### src/rtl/time_ctrl_pkg.sv
// Shared types for the emulation time controller: host command opcodes and FSM states.
package time_ctrl_pkg;

    typedef enum logic [1:0] {
        CMD_PAUSE = 2'd0,
        CMD_RUN   = 2'd1,
        CMD_STEP  = 2'd2,
        CMD_UNTIL = 2'd3
    } cmd_op_t;

    typedef enum logic [1:0] {
        ST_PAUSED = 2'd0,
        ST_RUN    = 2'd1,
        ST_STEP   = 2'd2,
        ST_UNTIL  = 2'd3
    } state_t;

endpackage

### src/rtl/emu_time_controller_if.sv
// Bundle of dt request inputs, host command port and time outputs of the controller.
interface emu_time_controller_if
    import time_ctrl_pkg::*;
#(
    parameter int n          = 2,
    parameter int width      = 32,
    parameter int time_width = 64
);
    logic signed [width-1:0]      dt_req [n];
    logic [n-1:0]                 dt_en;
    logic                         cmd_valid;
    logic                         cmd_ready;
    cmd_op_t                      cmd_op;
    logic [time_width-1:0]        cmd_arg;
    logic signed [width-1:0]      emu_dt;
    logic signed [time_width-1:0] emu_time;
    logic                         emu_running;
    logic                         done;

    modport master (
        output dt_req, dt_en, cmd_valid, cmd_op, cmd_arg,
        input  cmd_ready, emu_dt, emu_time, emu_running, done
    );

    modport slave (
        input  dt_req, dt_en, cmd_valid, cmd_op, cmd_arg,
        output cmd_ready, emu_dt, emu_time, emu_running, done
    );
endinterface

### src/rtl/dt_min_reduce.sv
// Masks disabled channels to dt_max, clamps negative requests to zero and
// reduces all requests (and the ceiling) to their minimum.
module dt_min_reduce #(
    parameter int                      n      = 2,
    parameter int                      width  = 32,
    parameter logic signed [width-1:0] dt_max = {1'b0, {(width-1){1'b1}}}
) (
    input  logic signed [width-1:0] i_dt_req [n],
    input  logic [n-1:0]            i_dt_en,
    output logic signed [width-1:0] o_m
);
    logic signed [width-1:0] w_chain [n+1];

    // Seeding with the ceiling makes the all-disabled case fall out as dt_max.
    assign w_chain[0] = dt_max;

    genvar gi;
    generate
        for (gi = 0; gi < n; gi++) begin : g_chain
            logic signed [width-1:0] w_r;
            assign w_r = !i_dt_en[gi]          ? dt_max :
                         i_dt_req[gi][width-1] ? '0     : i_dt_req[gi];
            assign w_chain[gi+1] = (w_r < w_chain[gi]) ? w_r : w_chain[gi];
        end
    endgenerate

    assign o_m = w_chain[n];
endmodule

### src/rtl/emu_time_controller.sv
// Global emulation time manager: picks emu_dt from the channel minimum and the
// host run mode, accumulates emu_time and handles PAUSE/RUN/STEP/UNTIL commands.
module emu_time_controller
    import time_ctrl_pkg::*;
#(
    parameter int                      n             = 2,
    parameter int                      width         = 32,
    parameter int                      time_width    = 64,
    parameter logic signed [width-1:0] dt_max        = {1'b0, {(width-1){1'b1}}},
    parameter bit                      start_running = 1'b1
) (
    input logic                  emu_clk,
    input logic                  emu_rst,
    emu_time_controller_if.slave bus
);
    localparam state_t reset_state = state_t'(start_running ? ST_RUN : ST_PAUSED);

    state_t                       r_state;
    logic signed [time_width-1:0] r_time;
    logic [time_width-1:0]        r_cnt;
    logic signed [time_width-1:0] r_target;
    logic                         r_done;
    logic                         r_running;

    state_t                       w_state_next;
    logic [time_width-1:0]        w_cnt_next;
    logic signed [time_width-1:0] w_target_next;
    logic                         w_done_next;
    logic                         w_ready;
    logic signed [width-1:0]      w_m;
    logic signed [width-1:0]      w_dt;
    logic signed [time_width-1:0] w_m_ext;
    logic signed [time_width-1:0] w_dt_ext;
    logic signed [time_width-1:0] w_rem;
    logic signed [time_width-1:0] w_time_next;

    dt_min_reduce #(
        .n      (n),
        .width  (width),
        .dt_max (dt_max)
    ) u_dt_min (
        .i_dt_req (bus.dt_req),
        .i_dt_en  (bus.dt_en),
        .o_m      (w_m)
    );

    assign w_m_ext = time_width'(w_m);
    assign w_rem   = r_target - r_time;

    // In UNTIL the remaining distance is bounded by m, so the narrowed value fits.
    always_comb begin
        w_dt = w_m;
        case (r_state)
            ST_PAUSED: w_dt = '0;
            ST_UNTIL:  w_dt = (w_rem < w_m_ext) ? w_rem[width-1:0] : w_m;
            default:   w_dt = w_m;
        endcase
    end

    assign w_dt_ext    = time_width'(w_dt);
    assign w_time_next = r_time + w_dt_ext;

    always_comb begin
        w_state_next  = r_state;
        w_cnt_next    = r_cnt;
        w_target_next = r_target;
        w_done_next   = 1'b0;
        w_ready       = (r_state == ST_PAUSED) || (r_state == ST_RUN) ||
                        (bus.cmd_op == CMD_PAUSE);

        case (r_state)
            ST_STEP: begin
                w_cnt_next = r_cnt - time_width'(1);
                if (r_cnt == time_width'(1)) begin
                    w_state_next = ST_PAUSED;
                    w_done_next  = 1'b1;
                end
            end
            ST_UNTIL: begin
                if (w_time_next == r_target) begin
                    w_state_next = ST_PAUSED;
                    w_done_next  = 1'b1;
                end
            end
            default: ;
        endcase

        // An accepted command wins over a same-cycle completion; done survives.
        if (bus.cmd_valid && w_ready) begin
            case (bus.cmd_op)
                CMD_PAUSE: w_state_next = ST_PAUSED;
                CMD_RUN:   w_state_next = ST_RUN;
                CMD_STEP: begin
                    if (bus.cmd_arg == '0) begin
                        w_state_next = ST_PAUSED;
                        w_done_next  = 1'b1;
                    end else begin
                        w_state_next = ST_STEP;
                        w_cnt_next   = bus.cmd_arg;
                    end
                end
                default: begin
                    if ($signed(bus.cmd_arg) <= r_time) begin
                        w_state_next = ST_PAUSED;
                        w_done_next  = 1'b1;
                    end else begin
                        w_state_next  = ST_UNTIL;
                        w_target_next = $signed(bus.cmd_arg);
                    end
                end
            endcase
        end
    end

    always_ff @(posedge emu_clk or posedge emu_rst) begin
        if (emu_rst) begin
            r_state   <= reset_state;
            r_time    <= '0;
            r_cnt     <= '0;
            r_target  <= '0;
            r_done    <= 1'b0;
            r_running <= start_running;
        end else begin
            r_state   <= w_state_next;
            r_time    <= w_time_next;
            r_cnt     <= w_cnt_next;
            r_target  <= w_target_next;
            r_done    <= w_done_next;
            r_running <= (w_state_next != ST_PAUSED);
        end
    end

    assign bus.cmd_ready   = w_ready;
    assign bus.emu_dt      = w_dt;
    assign bus.emu_time    = r_time;
    assign bus.emu_running = r_running;
    assign bus.done        = r_done;
endmodule

### src/flat_wrapper.sv
// flat-port wrapper written by rule: the top's interface ports become plain ports
module emu_time_controller_flat import time_ctrl_pkg::*;
#(
    parameter int                      n             = 2,
    parameter int                      width         = 32,
    parameter int                      time_width    = 64,
    parameter logic signed [width-1:0] dt_max        = {1'b0, {(width-1){1'b1}}},
    parameter bit                      start_running = 1'b1
)
  (emu_clk, emu_rst, bus_dt_req, bus_dt_en, bus_cmd_valid, bus_cmd_op, bus_cmd_arg, bus_cmd_ready, bus_emu_dt, bus_emu_time, bus_emu_running, bus_done);
  emu_time_controller_if #(.n(n), .width(width), .time_width(time_width)) bus_i ();
  input logic emu_clk;
  input logic emu_rst;
  input wire logic [$bits(bus_i.dt_req)-1:0] bus_dt_req;
  input wire logic [$bits(bus_i.dt_en)-1:0] bus_dt_en;
  input wire logic [$bits(bus_i.cmd_valid)-1:0] bus_cmd_valid;
  input wire logic [$bits(bus_i.cmd_op)-1:0] bus_cmd_op;
  input wire logic [$bits(bus_i.cmd_arg)-1:0] bus_cmd_arg;
  output wire logic [$bits(bus_i.cmd_ready)-1:0] bus_cmd_ready;
  output wire logic [$bits(bus_i.emu_dt)-1:0] bus_emu_dt;
  output wire logic [$bits(bus_i.emu_time)-1:0] bus_emu_time;
  output wire logic [$bits(bus_i.emu_running)-1:0] bus_emu_running;
  output wire logic [$bits(bus_i.done)-1:0] bus_done;
  assign bus_i.dt_req = {>>{bus_dt_req}};
  assign bus_i.dt_en = bus_dt_en;
  assign bus_i.cmd_valid = bus_cmd_valid;
  assign bus_i.cmd_op = bus_cmd_op;
  assign bus_i.cmd_arg = bus_cmd_arg;
  assign bus_cmd_ready = bus_i.cmd_ready;
  assign bus_emu_dt = bus_i.emu_dt;
  assign bus_emu_time = bus_i.emu_time;
  assign bus_emu_running = bus_i.emu_running;
  assign bus_done = bus_i.done;
  emu_time_controller #(.n(n), .width(width), .time_width(time_width), .dt_max(dt_max), .start_running(start_running)) u_core (.emu_clk(emu_clk), .emu_rst(emu_rst), .bus(bus_i));
endmodule
### config.mk
export PLATFORM = asap7
export DESIGN_NAME = emu_time_controller_flat
export DESIGN_NICKNAME = d
export VERILOG_FILES = /design/src/rtl/time_ctrl_pkg.sv /design/src/rtl/emu_time_controller_if.sv /design/src/rtl/dt_min_reduce.sv /design/src/rtl/emu_time_controller.sv /design/src/flat_wrapper.sv
export SDC_FILE = /design/constraint.sdc
export NUM_CORES = 1
export LEC_CHECK = 0
export ABC_CLOCK_PERIOD_IN_PS = 964
export BUFFER_PORTS_ARGS = -buffer_cell BUFx4_ASAP7_75t_R
export CAP_MARGIN = 25
export CORE_UTILIZATION = 60
export CORNER = BC
export DETAILED_ROUTE_END_ITERATION = 10
export PLACE_DENSITY = 0.81
export SLEW_MARGIN = 5
export SYNTH_ARGS = -nofsm -noshare
export SYNTH_HDL_FRONTEND = slang
export SYNTH_SLANG_ARGS = --single-unit
### constraint.sdc
# times in ps, capacitances in fF
create_clock -name emu_clk -period 964 [get_ports emu_clk]
set_input_delay 48.2 -clock emu_clk [delete_from_list [all_inputs] [get_ports emu_clk]]
set_output_delay 48.2 -clock emu_clk [all_outputs]
set_load 2 [all_outputs]
==> results of run 1 <==
## cells by family after synthesis
family | synth area share [%]
simple gates | 24.0
compound gates | 30.3
buf+inv | 7.56
flops | 18.6
fa+ha+maj | 2.60
other cells | 0.0109
xor+xnor | 16.9
## area by class of cell
| type | count | share of cell area (%) |
|---|---|---|
| clock inverter | 15 | 0.749 |
| inverter | 320 | 3.18 |
| sequential | 196 | 16.7 |
| multi-input combinational | 2578 | 66.2 |
| tap | 238 | 1.56 |
| timing repair buffer | 395 | 8.54 |
| tie | 196 | 1.92 |
| clock buffer | 17 | 1.19 |
## synth_stat cells (29+ instances only)
library cell,number
OA211x2_ASAP7_75t_R,97
DFFASRHQNx1_ASAP7_75t_R,196
BUFx3_ASAP7_75t_R,29
NOR2x1_ASAP7_75t_R,126
INVx1_ASAP7_75t_R,312
AOI21x1_ASAP7_75t_R,63
NAND2x1_ASAP7_75t_R,160
AO21x1_ASAP7_75t_R,262
AO22x1_ASAP7_75t_R,49
XNOR2x2_ASAP7_75t_R,285
OA21x2_ASAP7_75t_R,280
OR3x1_ASAP7_75t_R,87
MAJx2_ASAP7_75t_R,76
AND5x1_ASAP7_75t_R,38
OR2x2_ASAP7_75t_R,90
XOR2x2_ASAP7_75t_R,114
OR5x1_ASAP7_75t_R,40
AND3x1_ASAP7_75t_R,148
AND2x2_ASAP7_75t_R,198
AND4x1_ASAP7_75t_R,86
OR4x1_ASAP7_75t_R,39
AO221x1_ASAP7_75t_R,49
OAI21x1_ASAP7_75t_R,87
BUFx2_ASAP7_75t_R,141
## path summary, 6_finish.rpt
| check | start | end | slack [ps] | cells past startpoint |
|---|---|---|---|---|
| worst max-delay path | u_core.bus.emu_time[0]$_DFF_PP0_ | u_core.bus.emu_running$_DFF_PP1_ | 9 | 36 |
| worst min-delay path | bus_cmd_arg[1] | u_core.r_target[1]$_DFFE_PP0P_ | 4 | 2 |
| worst max register to register | u_core.bus.emu_time[0]$_DFF_PP0_ | u_core.bus.emu_running$_DFF_PP1_ | 9 | 36 |
| worst min register to register | u_core.r_cnt[51]$_DFF_PP0_ | u_core.r_cnt[51]$_DFF_PP0_ | 44 | 1 |
| max in group asynchronous | emu_rst | u_core.bus.emu_running$_DFF_PP1_ | 792 | 5 |
| min in group asynchronous | emu_rst | u_core.r_target[3]$_DFFE_PP0P_ | 7 | 3 |
## stage by stage
stage | setup slack (ps) | hold slack [ps] | cell area (um^2) | TNS, ps | utilization [%]
floorplan | 38.9 | 40.0 | 408 | 0 | -
global placement | 18.3 | 41.8 | 432 | 0 | 65.4
detailed placement | 4.33 | 42.7 | 432 | 0 | 65.4
CTS | 13.6 | 0.168 | 444 | 0 | 67.3
global route | -1.22 | 3.38 | 446 | -1.22 | 67.5
finish | 8.61 | 4.43 | 446 | 0 | 67.5
## routing by layer
metal | global-route usage, % | part of all wire [%]
M3 | 39.9 | 51
M7 | 0.167 | 0.14
M5 | 8.15 | 6.7
M2 | 37.3 | 28
M4 | 5.65 | 15
M6 | 0 | 0.11
## worst reg2reg max path, delay by kind of cell (launching register included)
kind	cells	stage delay, ps
compound gates	10	243
xor+xnor	3	65
fa+ha+maj	4	92
buf+inv	1	9
flops	1	49
simple gates	18	488
## registers in the layout, indices dropped and copies added, names as in the netlist
| register | count |
|---|---|
| u_core.r_cnt | 64 |
| u_core.bus.emu_running | 1 |
| u_core.r_state | 2 |
| u_core.r_target | 64 |
| u_core.bus.emu_time | 64 |
| u_core.bus.done | 1 |
## what timing repair did
item	in CTS	in global routing
setup endpoints to repair	0	4
endpoints found under the hold margin	59	21
setup buffers	0	7
hold buffers	50	1
resized for setup	0	3
## cell usage in the layout, fill, tap and decap left out, types with 38 or more instances in the layout
cell	n
DFFASRHQNx1_ASAP7_75t_R	196
OR4x1_ASAP7_75t_R	39
OR2x2_ASAP7_75t_R	90
BUFx2_ASAP7_75t_R	51
AOI21x1_ASAP7_75t_R	63
BUFx4_ASAP7_75t_R	233
OAI21x1_ASAP7_75t_R	87
AND5x1_ASAP7_75t_R	38
INVx1_ASAP7_75t_R	309
NOR2x1_ASAP7_75t_R	126
OA21x2_ASAP7_75t_R	280
AND3x1_ASAP7_75t_R	148
XOR2x2_ASAP7_75t_R	114
AND2x2_ASAP7_75t_R	198
AO22x1_ASAP7_75t_R	49
TIEHIx1_ASAP7_75t_R	196
XNOR2x2_ASAP7_75t_R	285
NAND2x1_ASAP7_75t_R	159
OR3x1_ASAP7_75t_R	87
AND4x1_ASAP7_75t_R	86
OA211x2_ASAP7_75t_R	97
BUFx3_ASAP7_75t_R	102
AO21x1_ASAP7_75t_R	261
OR5x1_ASAP7_75t_R	40
MAJx2_ASAP7_75t_R	76
AO221x1_ASAP7_75t_R	48
==> impl_results.html, run 1 <==
<table>
<tr><th>Metric</th><th>Value</th></tr>
<tr><th colspan="2">Drt</th></tr>
<tr><td>Drc violations</td><td>0</td></tr>
<tr><td>Routed length on M2</td><td>3450 um</td></tr>
<tr><td>Via count of the routed design</td><td>35171</td></tr>
<tr><td>Count of antenna-violating nets left after detailed routing</td><td>0</td></tr>
<tr><td>Routed length on M4</td><td>1800 um</td></tr>
<tr><td>M3 wire length</td><td>6240 um</td></tr>
<tr><td>Via density per instance</td><td>8.89</td></tr>
<tr><td>Pre-Repair DR Iteration Count</td><td>5</td></tr>
<tr><td>Final routed wirelength across all metal layers</td><td>12400 um</td></tr>
<tr><td>First-iteration detailed-routing DRC count</td><td>934</td></tr>
<tr><td>Drt wl/cell</td><td>3.12 um</td></tr>
<tr><th colspan="2">Timing</th></tr>
<tr><td>Final setup violating endpoints</td><td>0</td></tr>
<tr><td>Hold Violations, Final</td><td>0</td></tr>
<tr><td>FMAX</td><td>1.05 GHz</td></tr>
<tr><td>Final clock skew</td><td>12.4 ps</td></tr>
<tr><td>Time the worst path needs with I/O delays and setup</td><td>955 ps</td></tr>
<tr><td>Pins over their slew limit</td><td>0</td></tr>
<tr><td>Max-slew headroom at the worst pin</td><td>28.0%</td></tr>
<tr><td>Period utilisation layout</td><td>99.1%</td></tr>
<tr><td>Tightest Pin Transition</td><td>230 ps</td></tr>
<tr><th colspan="2">Final layout</th></tr>
<tr><td>Fill cell total of the finished layout</td><td>3377</td></tr>
<tr><td>Antenna diode count</td><td>0</td></tr>
<tr><td>Number of cells in the finished layout apart from fillers</td><td>3955</td></tr>
<tr><td>Ratio of cells with drive above 1 in the final layout</td><td>44.8%</td></tr>
<tr><td>Sequential Area</td><td>74.3 um^2</td></tr>
<tr><td>Total area of multi-input combinational cells</td><td>295 um^2</td></tr>
<tr><td>Net count, final</td><td>3841</td></tr>
<tr><td>Layout overhead on the synthesized area</td><td>11.6%</td></tr>
<tr><th colspan="2">Run</th></tr>
<tr><td>Maxcap violations</td><td>0</td></tr>
<tr><th colspan="2">Placed design</th></tr>
<tr><td>Post-placement cell count</td><td>3863</td></tr>
<tr><td>Weighted congestion reported at the end of routability-driven placement</td><td>0.733</td></tr>
<tr><td>Detailed placement HPWL</td><td>10100 um</td></tr>
<tr><td>Count of input and output buffers</td><td>233</td></tr>
<tr><th colspan="2">Die</th></tr>
<tr><td>Starting density of the core</td><td>60.5%</td></tr>
<tr><td>Width of the chip</td><td>27.8 um</td></tr>
<tr><td>IO Count</td><td>234</td></tr>
<tr><td>Core Footprint</td><td>661 um^2</td></tr>
<tr><td>Standard-cell row count</td><td>95</td></tr>
<tr><td>Floorplan die area</td><td>773 um^2</td></tr>
<tr><td>Chip height</td><td>27.8 um</td></tr>
<tr><th colspan="2">CTS</th></tr>
<tr><td>Deepest clock path buffer count</td><td>2</td></tr>
<tr><td>Clock-pin slew reported for the worst setup and hold paths after clock tree synthesis</td><td>13 ps</td></tr>
<tr><td>TritonCTS sink count</td><td>196</td></tr>
<tr><td>H-tree depth reported by CTS</td><td>4</td></tr>
<tr><td>Clock tree from TritonCTS</td><td>done</td></tr>
<tr><td>Total clock buffers created by CTS</td><td>17</td></tr>
<tr><td>Root buffer cell</td><td>BUFx8_ASAP7_75t_R</td></tr>
<tr><td>Clock latency reported for the late side of the worst-skew pair</td><td>70 ps</td></tr>
<tr><th colspan="2">Critical path</th></tr>
<tr><td>Cell family with most CP delay</td><td>simple AND/OR/NAND/NOR gates</td></tr>
<tr><td>Sort of element at the end of the critical path</td><td>flop</td></tr>
<tr><td>CP dominant cell by count</td><td>OR4x1_ASAP7_75t_R</td></tr>
<tr><td>Arrival time at the worst endpoint</td><td>1015 ps</td></tr>
<tr><td>WP buf/inv</td><td>1</td></tr>
<tr><td>CP required</td><td>1023 ps</td></tr>
<tr><td>Worst path slowest cell</td><td>DFFASRHQNx1_ASAP7_75t_R</td></tr>
<tr><td>Critical path start-end classification</td><td>reg -&gt; reg</td></tr>
<tr><td>Startpoint kind of the worst setup timing path</td><td>flop</td></tr>
<tr><td>Maximum fanout along the worst path</td><td>5</td></tr>
<tr><td>Highest cell delay on the worst timing path</td><td>49 ps</td></tr>
<tr><th colspan="2">Synthesis</th></tr>
<tr><td>Sequential share of the synthesized area</td><td>18.6%</td></tr>
<tr><td>Share of flip-flops with an asynchronous set or reset after synthesis</td><td>100%</td></tr>
<tr><td>Leading post-synthesis cells by cell area</td><td>DFFASRHQNx1_ASAP7_75t_R (19%), XNOR2x2_ASAP7_75t_R (11%), OA21x2_ASAP7_75t_R (7.2%)</td></tr>
<tr><td>Instance count of the mapped netlist</td><td>3288</td></tr>
<tr><td>Cell area after synthesis</td><td>400 um^2</td></tr>
<tr><td>Average cell area after synthesis</td><td>0.122 um^2</td></tr>
<tr><td>Ys Warns</td><td>1</td></tr>
<tr><td>Register bit total from synthesis</td><td>196</td></tr>
<tr><td>Share of the synthesized area in the top cell type</td><td>18.6%</td></tr>
<tr><td>Library cells used by synthesis</td><td>53</td></tr>
<tr><td>Yosys top cell by area</td><td>DFFASRHQNx1_ASAP7_75t_R</td></tr>
<tr><td>Top FF cell, synth</td><td>DFFASRHQNx1_ASAP7_75t_R</td></tr>
<tr><th colspan="2">Global routing</th></tr>
<tr><td>Wire length of the first global-routing pass</td><td>17800 um</td></tr>
<tr><td>Number of global-route vias before repair</td><td>31030</td></tr>
<tr><td>Remaining global-route overflow</td><td>0</td></tr>
<tr><td>Maximum number of pins on one net before global-route repair</td><td>133</td></tr>
<tr><td>GRT Resource Usage Total</td><td>18.7%</td></tr>
<tr><th colspan="2">Run status</th></tr>
<tr><td>Result of the run</td><td>completed</td></tr>
<tr><th colspan="2">Hold path</th></tr>
<tr><td>Min-delay worst type</td><td>in -&gt; reg</td></tr>
</table>
Power of run 1 is not shown: default switching activity piles up to over one toggle a cycle in this logic, so the estimate is an artifact.
==> inputs of run 2 (changes only) <==
--- a/config.mk
+++ b/config.mk
@@ -5,11 +5,12 @@
 export SDC_FILE = /design/constraint.sdc
 export NUM_CORES = 1
 export LEC_CHECK = 0
-export ABC_CLOCK_PERIOD_IN_PS = 964
+export ABC_CLOCK_PERIOD_IN_PS = 1170
 export BUFFER_PORTS_ARGS = -buffer_cell BUFx4_ASAP7_75t_R
 export CAP_MARGIN = 25
 export CORE_UTILIZATION = 60
 export CORNER = BC
+export CTS_CLUSTER_DIAMETER = 10
 export DETAILED_ROUTE_END_ITERATION = 10
 export PLACE_DENSITY = 0.81
 export SLEW_MARGIN = 5
==> constraint.sdc (replaced) <==
# times in ps, capacitances in fF
create_clock -name emu_clk -period 1170 [get_ports emu_clk]
set_input_delay 58.5 -clock emu_clk [delete_from_list [all_inputs] [get_ports emu_clk]]
set_output_delay 58.5 -clock emu_clk [all_outputs]
set_load 2 [all_outputs]
==> run 2 against run 1 <==
- sequential share of layout area is 0.47 points higher
- count of clock-buffer cells in the layout stayed put
- die area is the same
- final cell count is 3.6% lower
- first-iteration DRC count rose by 5.5%
- core utilization shrank 1.9 points
- via count fell by 1.3%
- worst hold slack improved by 7.8 ps
- non-clock buffer count is 142 lower
- register-to-register slack improved by 130 ps
- global-route usage is 0.39 points lower
- flip-flop and latch count unchanged
- largest cell class unchanged
==> impl_results.html, run 2 (synthesis gave the netlist of run 1 again) <==
<table>
<tr><th>Metric</th><th>Value</th></tr>
<tr><th colspan="2">Run status</th></tr>
<tr><td>Result of the run</td><td>completed (unchanged)</td></tr>
<tr><th colspan="2">Critical path</th></tr>
<tr><td>Critical path start-end classification</td><td>in -&gt; reg (was reg -&gt; reg)</td></tr>
<tr><td>Worst reg2reg path depth</td><td>37 (was 36)</td></tr>
<tr><td>Worst path slowest cell</td><td>NAND2x1_ASAP7_75t_R (was DFFASRHQNx1_ASAP7_75t_R)</td></tr>
<tr><td>Startpoint of the most critical register-to-register path</td><td>u_core.bus.emu_time[0]$_DFF_PP0_ (unchanged)</td></tr>
<tr><td>Endpoint of the worst register-to-register path</td><td>u_core.bus.emu_running$_DFF_PP1_ (unchanged)</td></tr>
<tr><td>Setup slack on the worst flop-to-flop path</td><td>137 ps (was 9 ps)</td></tr>
<tr><td>Startpoint kind of the worst setup timing path</td><td>primary input (was flop)</td></tr>
<tr><td>WP buf/inv</td><td>1 (unchanged)</td></tr>
<tr><td>CP required</td><td>1226 ps (was 1023 ps)</td></tr>
<tr><td>Maximum fanout along the worst path</td><td>38 (was 5)</td></tr>
<tr><td>Cell family with most CP delay</td><td>simple AND/OR/NAND/NOR gates (unchanged)</td></tr>
<tr><td>Highest cell delay on the worst timing path</td><td>84 ps (was 49 ps)</td></tr>
<tr><td>Arrival time at the worst endpoint</td><td>1109 ps (was 1015 ps)</td></tr>
<tr><td>Sort of element at the end of the critical path</td><td>flop (unchanged)</td></tr>
<tr><th colspan="2">Timing</th></tr>
<tr><td>Final setup violating endpoints</td><td>0 (unchanged)</td></tr>
<tr><td>Pins over their slew limit</td><td>0 (unchanged)</td></tr>
<tr><td>RSZ-0062 raised after global routing</td><td>false</td></tr>
<tr><td>Final clock skew</td><td>6.60 ps (was 12.4 ps)</td></tr>
<tr><td>Total negative slack for setup checks</td><td>0 ps (unchanged)</td></tr>
<tr><td>Tightest Pin Transition</td><td>217 ps (was 230 ps)</td></tr>
<tr><td>FMAX</td><td>0.949 GHz</td></tr>
<tr><td>Hold Violations, Final</td><td>0 (unchanged)</td></tr>
<tr><td>Max-slew headroom at the worst pin</td><td>32.2% (was 28.0%)</td></tr>
<tr><td>Period utilisation layout</td><td>90.0%</td></tr>
<tr><td>Time the worst path needs with I/O delays and setup</td><td>1054 ps</td></tr>
<tr><th colspan="2">Drt</th></tr>
<tr><td>Pre-Repair DR Iteration Count</td><td>4 (was 5)</td></tr>
<tr><td>Final routed wirelength across all metal layers</td><td>12200 um (was 12400 um)</td></tr>
<tr><td>Drc violations</td><td>0 (unchanged)</td></tr>
<tr><td>Drt wl/cell</td><td>3.19 um (was 3.12 um)</td></tr>
<tr><td>Count of antenna-violating nets left after detailed routing</td><td>0 (unchanged)</td></tr>
<tr><td>Via density per instance</td><td>9.11 (was 8.89)</td></tr>
<tr><td>First-iteration detailed-routing DRC count</td><td>985 (was 934)</td></tr>
<tr><td>Via count of the routed design</td><td>34721 (was 35171)</td></tr>
<tr><th colspan="2">CTS</th></tr>
<tr><td>Clock latency reported for the late side of the worst-skew pair</td><td>65 ps (was 70 ps)</td></tr>
<tr><td>Total clock buffers created by CTS</td><td>17 (unchanged)</td></tr>
<tr><td>Post-CTS resize count</td><td>0 (unchanged)</td></tr>
<tr><td>H-tree depth reported by CTS</td><td>4 (unchanged)</td></tr>
<tr><td>Clock-pin slew reported for the worst setup and hold paths after clock tree synthesis</td><td>19 ps (was 13 ps)</td></tr>
<tr><td>Clock tree from TritonCTS</td><td>done (unchanged)</td></tr>
<tr><td>Count of buffers added by post-CTS timing repair for setup</td><td>0 (unchanged)</td></tr>
<tr><td>Deepest clock path buffer count</td><td>2 (unchanged)</td></tr>
<tr><td>Number of buffers inserted by hold repair at cts</td><td>0 (was 50)</td></tr>
<tr><td>TritonCTS sink count</td><td>196 (unchanged)</td></tr>
<tr><td>Root buffer cell</td><td>BUFx8_ASAP7_75t_R (unchanged)</td></tr>
<tr><th colspan="2">Final layout</th></tr>
<tr><td>Leading cell type in the layout, fill and taps excluded</td><td>INVx1_ASAP7_75t_R (unchanged)</td></tr>
<tr><td>Antenna diode count</td><td>0 (unchanged)</td></tr>
<tr><td>Finished layout cell area</td><td>434 um^2 (was 446 um^2)</td></tr>
<tr><td>Net count, final</td><td>3699 (was 3841)</td></tr>
<tr><td>Most used cells in the layout excluding fill and tap cells</td><td>INVx1_ASAP7_75t_R (310), XNOR2x2_ASAP7_75t_R (285), OA21x2_ASAP7_75t_R (280) (was INVx1_ASAP7_75t_R (309), XNOR2x2_ASAP7_75t_R (285), OA21x2_ASAP7_75t_R (280))</td></tr>
<tr><td>Layout overhead on the synthesized area</td><td>8.51% (was 11.6%)</td></tr>
<tr><td>Ratio of cells with drive above 1 in the final layout</td><td>42.5% (was 44.8%)</td></tr>
<tr><th colspan="2">Placed design</th></tr>
<tr><td>Weighted congestion reported at the end of routability-driven placement</td><td>0.702 (was 0.733)</td></tr>
<tr><td>Placement Cell Area</td><td>425 um^2 (was 432 um^2)</td></tr>
<tr><td>Detailed placement HPWL</td><td>9800 um (was 10100 um)</td></tr>
<tr><td>Count of input and output buffers</td><td>233 (unchanged)</td></tr>
<tr><th colspan="2">Global routing</th></tr>
<tr><td>M2 usage</td><td>37.6% (was 37.3%)</td></tr>
<tr><td>Remaining global-route overflow</td><td>0 (unchanged)</td></tr>
<tr><td>M3 track demand over resource</td><td>40.0% (was 39.9%)</td></tr>
<tr><td>Wire length of the first global-routing pass</td><td>17600 um (was 17800 um)</td></tr>
<tr><td>GRT Resource Usage Total</td><td>18.3% (was 18.7%)</td></tr>
<tr><td>Maximum number of pins on one net before global-route repair</td><td>120 (was 133)</td></tr>
<tr><td>Number of global-route vias before repair</td><td>30176 (was 31030)</td></tr>
<tr><td>Most used routing layer in global routing</td><td>M3 (unchanged)</td></tr>
<tr><td>M4 Usage GRT</td><td>5.54% (was 5.65%)</td></tr>
<tr><th colspan="2">Die</th></tr>
<tr><td>Floorplan die area</td><td>773 um^2 (unchanged)</td></tr>
<tr><td>Width of the chip</td><td>27.8 um (unchanged)</td></tr>
<tr><td>Standard-cell row count</td><td>95 (unchanged)</td></tr>
<tr><td>IO Count</td><td>234 (unchanged)</td></tr>
<tr><td>Chip height</td><td>27.8 um (unchanged)</td></tr>
<tr><td>Starting density of the core</td><td>60.5% (unchanged)</td></tr>
<tr><td>Core Footprint</td><td>661 um^2 (unchanged)</td></tr>
<tr><th colspan="2">Hold path</th></tr>
<tr><td>Number of cells traversed by the worst hold path</td><td>3 (was 2)</td></tr>
<tr><td>End of the worst hold path</td><td>u_core.r_cnt[38]$_DFF_PP0_ (was u_core.r_target[1]$_DFFE_PP0P_)</td></tr>
<tr><td>Start point of the worst hold path</td><td>bus_cmd_arg[38] (was bus_cmd_arg[1])</td></tr>
<tr><td>Min-delay worst type</td><td>in -&gt; reg (unchanged)</td></tr>
<tr><th colspan="2">Run</th></tr>
<tr><td>Maxcap violations</td><td>0 (unchanged)</td></tr>
</table>
==> run 2: cell count changes in the layout (fill, tap and decap cells not counted), sizes merged <==
cell,before,now
INV,327,328
CKINVDC,8,7
BUF,412,270
==> run 2: worst max path at each step <==
stage                         startpoint                          endpoint  slack, ps  cells past startpoint
after floorplan             bus_dt_en[0]  u_core.bus.emu_running$_DFF_PP1_        243                     40
after global placement    bus_dt_req[31]  u_core.bus.emu_running$_DFF_PP1_        104                     34
after detailed placement  bus_dt_req[31]  u_core.bus.emu_running$_DFF_PP1_         86                     34
after CTS                 bus_dt_req[31]  u_core.bus.emu_running$_DFF_PP1_        145                     34
after global routing      bus_dt_req[31]  u_core.bus.emu_running$_DFF_PP1_        100                     34
final                     bus_dt_req[31]  u_core.bus.emu_running$_DFF_PP1_        116                     34
==> run 2: per-layer routing <==
metal | wire length, um | vias up | share of wire [%]
M2 | 3440 | 18737 | 28
M1 | - | 12015 | -
M3 | 6240 | 3507 | 51
M5 | 611 | 16 | 5.0
M7 | 1 | - | 0.0082
M6 | 9 | 2 | 0.074
M4 | 1850 | 444 | 15
==> run 2: area by class of cell <==
class                      instances  area (um^2)
inverter                         320         14.2
clock buffer                      17         5.31
fill                            3459          227
multi-input combinational       2578          295
sequential                       196         74.3
timing repair buffer             253         26.0
tap                              238         6.94
clock inverter                    15         3.19
tie                              196         8.57
==> run 2: through the flow <==
stage               utilization [%]  hold WS (ps)  worst slack, ps  std cells
finish                         65.6          12.3              116       3813
global route                   65.6          12.9              100       3813
CTS                            65.6          13.4              145       3812
detailed placement             64.3          42.5             85.6       3780
global placement               64.3          41.7              104       3779
floorplan                         -          40.0              243       3483
==> run 2: worst register-to-register path, delay by kind of cell (launching register included) <==
kind                     cells  stage delay [ps]
AO/OA/AOI/OAI               10              276
buffers and inverters        2               41
flip-flops                   1               73
AND/OR/NAND/NOR             18              478
adder cells (fa/ha/maj)      4               96
XOR/XNOR                     3               65
Power of run 2 is left out for the same reason.
==> inputs of run 3 (changes only) <==
--- a/config.mk
+++ b/config.mk
@@ -5,13 +5,14 @@
 export SDC_FILE = /design/constraint.sdc
 export NUM_CORES = 1
 export LEC_CHECK = 0
-export ABC_CLOCK_PERIOD_IN_PS = 1170
+export ABC_CLOCK_PERIOD_IN_PS = 1230
 export BUFFER_PORTS_ARGS = -buffer_cell BUFx4_ASAP7_75t_R
 export CAP_MARGIN = 25
 export CORE_UTILIZATION = 60
 export CORNER = BC
 export CTS_CLUSTER_DIAMETER = 10
 export DETAILED_ROUTE_END_ITERATION = 10
+export MAX_ROUTING_LAYER = M5
 export PLACE_DENSITY = 0.81
 export SLEW_MARGIN = 5
 export SYNTH_ARGS = -nofsm -noshare
==> constraint.sdc (replaced) <==
# times in ps, capacitances in fF
create_clock -name emu_clk -period 1230 [get_ports emu_clk]
set_input_delay 61.5 -clock emu_clk [delete_from_list [all_inputs] [get_ports emu_clk]]
set_output_delay 61.5 -clock emu_clk [all_outputs]
set_load 2 [all_outputs]
==> run 3 against run 2 <==
- critical path depth unchanged
- die area unchanged
- register-to-register slack better by 54 ps
- count of clock-buffer cells in the layout up 5
- worst hold slack worse by 1.6 ps
- core utilization down 0.14 points
- first-iteration DRC count down 1.5%
- final area down 0.22%
- via count down 0.88%
- largest cell class unchanged
==> impl_results.html, run 3 (synthesis gave the netlist of run 1 again) <==
<table>
<tr><th>Metric</th><th>Value</th></tr>
<tr><th colspan="2">Global routing</th></tr>
<tr><td>GRT Resource Usage Total</td><td>23.8% (was 18.3%)</td></tr>
<tr><td>M2 usage</td><td>36.6% (was 37.6%)</td></tr>
<tr><td>M3 track demand over resource</td><td>39.7% (was 40.0%)</td></tr>
<tr><td>Most used routing layer in global routing</td><td>M3 (unchanged)</td></tr>
<tr><td>M4 Usage GRT</td><td>5.79% (was 5.54%)</td></tr>
<tr><td>Maximum number of pins on one net before global-route repair</td><td>111 (was 120)</td></tr>
<tr><td>Remaining global-route overflow</td><td>0 (unchanged)</td></tr>
<tr><td>Wire length of the first global-routing pass</td><td>17500 um (was 17600 um)</td></tr>
<tr><td>Number of global-route vias before repair</td><td>30420 (was 30176)</td></tr>
<tr><th colspan="2">Final layout</th></tr>
<tr><td>Most used cells in the layout excluding fill and tap cells</td><td>INVx1_ASAP7_75t_R (310), XNOR2x2_ASAP7_75t_R (285), OA21x2_ASAP7_75t_R (280) (unchanged)</td></tr>
<tr><td>Layout overhead on the synthesized area</td><td>8.27% (was 8.51%)</td></tr>
<tr><td>Antenna diode count</td><td>0 (unchanged)</td></tr>
<tr><td>Ratio of cells with drive above 1 in the final layout</td><td>42.4% (was 42.5%)</td></tr>
<tr><td>Leading cell type in the layout, fill and taps excluded</td><td>INVx1_ASAP7_75t_R (unchanged)</td></tr>
<tr><td>Fill cell total of the finished layout</td><td>3505 (was 3459)</td></tr>
<tr><td>Net count, final</td><td>3694 (was 3699)</td></tr>
<tr><th colspan="2">Hold path</th></tr>
<tr><td>Min-delay worst type</td><td>in -&gt; async (was in -&gt; reg)</td></tr>
<tr><th colspan="2">Run</th></tr>
<tr><td>Maxcap violations</td><td>0 (unchanged)</td></tr>
<tr><th colspan="2">Critical path</th></tr>
<tr><td>Startpoint of the most critical register-to-register path</td><td>u_core.bus.emu_time[0]$_DFF_PP0_ (unchanged)</td></tr>
<tr><td>Sort of element at the end of the critical path</td><td>flop (unchanged)</td></tr>
<tr><td>Maximum fanout along the worst path</td><td>42 (was 38)</td></tr>
<tr><td>Worst reg2reg path depth</td><td>37 (unchanged)</td></tr>
<tr><td>CP required</td><td>1283 ps (was 1226 ps)</td></tr>
<tr><td>Worst path slowest cell</td><td>NAND2x1_ASAP7_75t_R (unchanged)</td></tr>
<tr><td>Arrival time at the worst endpoint</td><td>1125 ps (was 1109 ps)</td></tr>
<tr><td>Setup slack on the worst flop-to-flop path</td><td>191 ps (was 137 ps)</td></tr>
<tr><td>Startpoint kind of the worst setup timing path</td><td>primary input (unchanged)</td></tr>
<tr><td>WP buf/inv</td><td>1 (unchanged)</td></tr>
<tr><td>Critical path start-end classification</td><td>in -&gt; reg (unchanged)</td></tr>
<tr><td>CP dominant cell by count</td><td>OR4x1_ASAP7_75t_R</td></tr>
<tr><td>Highest cell delay on the worst timing path</td><td>86 ps (was 84 ps)</td></tr>
<tr><td>Cell family with most CP delay</td><td>simple AND/OR/NAND/NOR gates (unchanged)</td></tr>
<tr><td>Endpoint of the worst register-to-register path</td><td>u_core.bus.emu_running$_DFF_PP1_ (unchanged)</td></tr>
<tr><td>Worst path depth</td><td>34 (unchanged)</td></tr>
<tr><th colspan="2">Placed design</th></tr>
<tr><td>Detailed placement HPWL</td><td>9800 um (about the same)</td></tr>
<tr><td>Count of input and output buffers</td><td>233 (unchanged)</td></tr>
<tr><td>Setup Slack @ Placement</td><td>131 ps (was 85.6 ps)</td></tr>
<tr><td>Weighted congestion reported at the end of routability-driven placement</td><td>0.819 (was 0.702)</td></tr>
<tr><th colspan="2">CTS</th></tr>
<tr><td>Clock tree from TritonCTS</td><td>done (unchanged)</td></tr>
<tr><td>Clock-pin slew reported for the worst setup and hold paths after clock tree synthesis</td><td>12 ps (was 19 ps)</td></tr>
<tr><td>Number of buffers inserted by hold repair at cts</td><td>0 (unchanged)</td></tr>
<tr><td>Clock latency reported for the late side of the worst-skew pair</td><td>67 ps (was 65 ps)</td></tr>
<tr><td>Root buffer cell</td><td>BUFx8_ASAP7_75t_R (unchanged)</td></tr>
<tr><td>Post-CTS resize count</td><td>0 (unchanged)</td></tr>
<tr><td>Deepest clock path buffer count</td><td>2 (unchanged)</td></tr>
<tr><td>Total clock buffers created by CTS</td><td>17 (unchanged)</td></tr>
<tr><td>H-tree depth reported by CTS</td><td>4 (unchanged)</td></tr>
<tr><td>Count of buffers added by post-CTS timing repair for setup</td><td>0 (unchanged)</td></tr>
<tr><td>TritonCTS sink count</td><td>196 (unchanged)</td></tr>
<tr><th colspan="2">Drt</th></tr>
<tr><td>Count of antenna-violating nets left after detailed routing</td><td>0 (unchanged)</td></tr>
<tr><td>Via count of the routed design</td><td>34417 (was 34721)</td></tr>
<tr><td>M3 wire length</td><td>6160 um (was 6240 um)</td></tr>
<tr><td>Via density per instance</td><td>9.04 (was 9.11)</td></tr>
<tr><td>Drt wl/cell</td><td>3.17 um (was 3.19 um)</td></tr>
<tr><td>Routed length on M2</td><td>3400 um (was 3440 um)</td></tr>
<tr><td>Routed length on M4</td><td>1810 um (was 1850 um)</td></tr>
<tr><td>First-iteration detailed-routing DRC count</td><td>970 (was 985)</td></tr>
<tr><td>Pre-Repair DR Iteration Count</td><td>5 (was 4)</td></tr>
<tr><td>Drc violations</td><td>0 (unchanged)</td></tr>
<tr><td>Final routed wirelength across all metal layers</td><td>12100 um (was 12200 um)</td></tr>
<tr><th colspan="2">Timing</th></tr>
<tr><td>Hold Violations, Final</td><td>0 (unchanged)</td></tr>
<tr><td>RSZ-0062 raised after global routing</td><td>false (unchanged)</td></tr>
<tr><td>FMAX</td><td>0.933 GHz</td></tr>
<tr><td>Max-slew headroom at the worst pin</td><td>31.1% (was 32.2%)</td></tr>
<tr><td>Total negative slack for setup checks</td><td>0 ps (unchanged)</td></tr>
<tr><td>Final clock skew</td><td>10.3 ps (was 6.60 ps)</td></tr>
<tr><td>Final setup violating endpoints</td><td>0 (unchanged)</td></tr>
<tr><td>Time the worst path needs with I/O delays and setup</td><td>1072 ps</td></tr>
<tr><td>Pins over their slew limit</td><td>0 (unchanged)</td></tr>
<tr><td>Period utilisation layout</td><td>87.1%</td></tr>
<tr><td>Tightest Pin Transition</td><td>220 ps (was 217 ps)</td></tr>
<tr><td>Post-route setup slack</td><td>158 ps (was 116 ps)</td></tr>
<tr><th colspan="2">Die</th></tr>
<tr><td>Core Footprint</td><td>661 um^2 (unchanged)</td></tr>
<tr><td>Width of the chip</td><td>27.8 um (unchanged)</td></tr>
<tr><td>Starting density of the core</td><td>60.5% (unchanged)</td></tr>
<tr><td>Standard-cell row count</td><td>95 (unchanged)</td></tr>
<tr><td>IO Count</td><td>234 (unchanged)</td></tr>
<tr><td>Chip height</td><td>27.8 um (unchanged)</td></tr>
<tr><td>Floorplan die area</td><td>773 um^2 (unchanged)</td></tr>
<tr><th colspan="2">Run status</th></tr>
<tr><td>Result of the run</td><td>completed (unchanged)</td></tr>
</table>
## run 3: worst max-delay path by stage
stage                   startpoint                          endpoint
floorplan             bus_dt_en[0]  u_core.bus.emu_running$_DFF_PP1_
global placement    bus_dt_req[31]  u_core.bus.emu_running$_DFF_PP1_
detailed placement  bus_dt_req[31]  u_core.bus.emu_running$_DFF_PP1_
CTS                 bus_dt_req[31]  u_core.bus.emu_running$_DFF_PP1_
global route        bus_dt_req[31]  u_core.bus.emu_running$_DFF_PP1_
finish              bus_dt_req[31]  u_core.bus.emu_running$_DFF_PP1_
## run 3: layer usage
layer	up-vias	part of all wire, %
M3	3249	51
M7	-	0
M5	0	6.0
M1	12006	-
M2	18696	28
M6	0	0
M4	466	15
## run 3: area by class of cell
cell class	count	area, um^2	area share [%]
Clock buffer	22	6.09	1.41
Clock inverter	10	1.87	0.431
Inverter	320	14.2	3.28
Multi-Input combinational cell	2578	295	68.2
Sequential cell	196	74.3	17.2
Tap cell	238	6.94	1.60
Tie cell	196	8.57	1.98
Timing Repair Buffer	248	25.6	5.91
## run 3: per-stage QoR
stage	area, um^2	instances	hold slack (ps)	utilization [%]
6_report	433	3808	10.6	65.5
5_1_grt	433	3808	10.6	65.5
4_1_cts	433	3808	16.0	65.5
3_5_place_dp	425	3776	42.8	64.3
3_3_place_gp	424	3774	41.7	64.2
2_1_floorplan	408	3483	40.0	-
Power of run 3 is left out for the same reason.
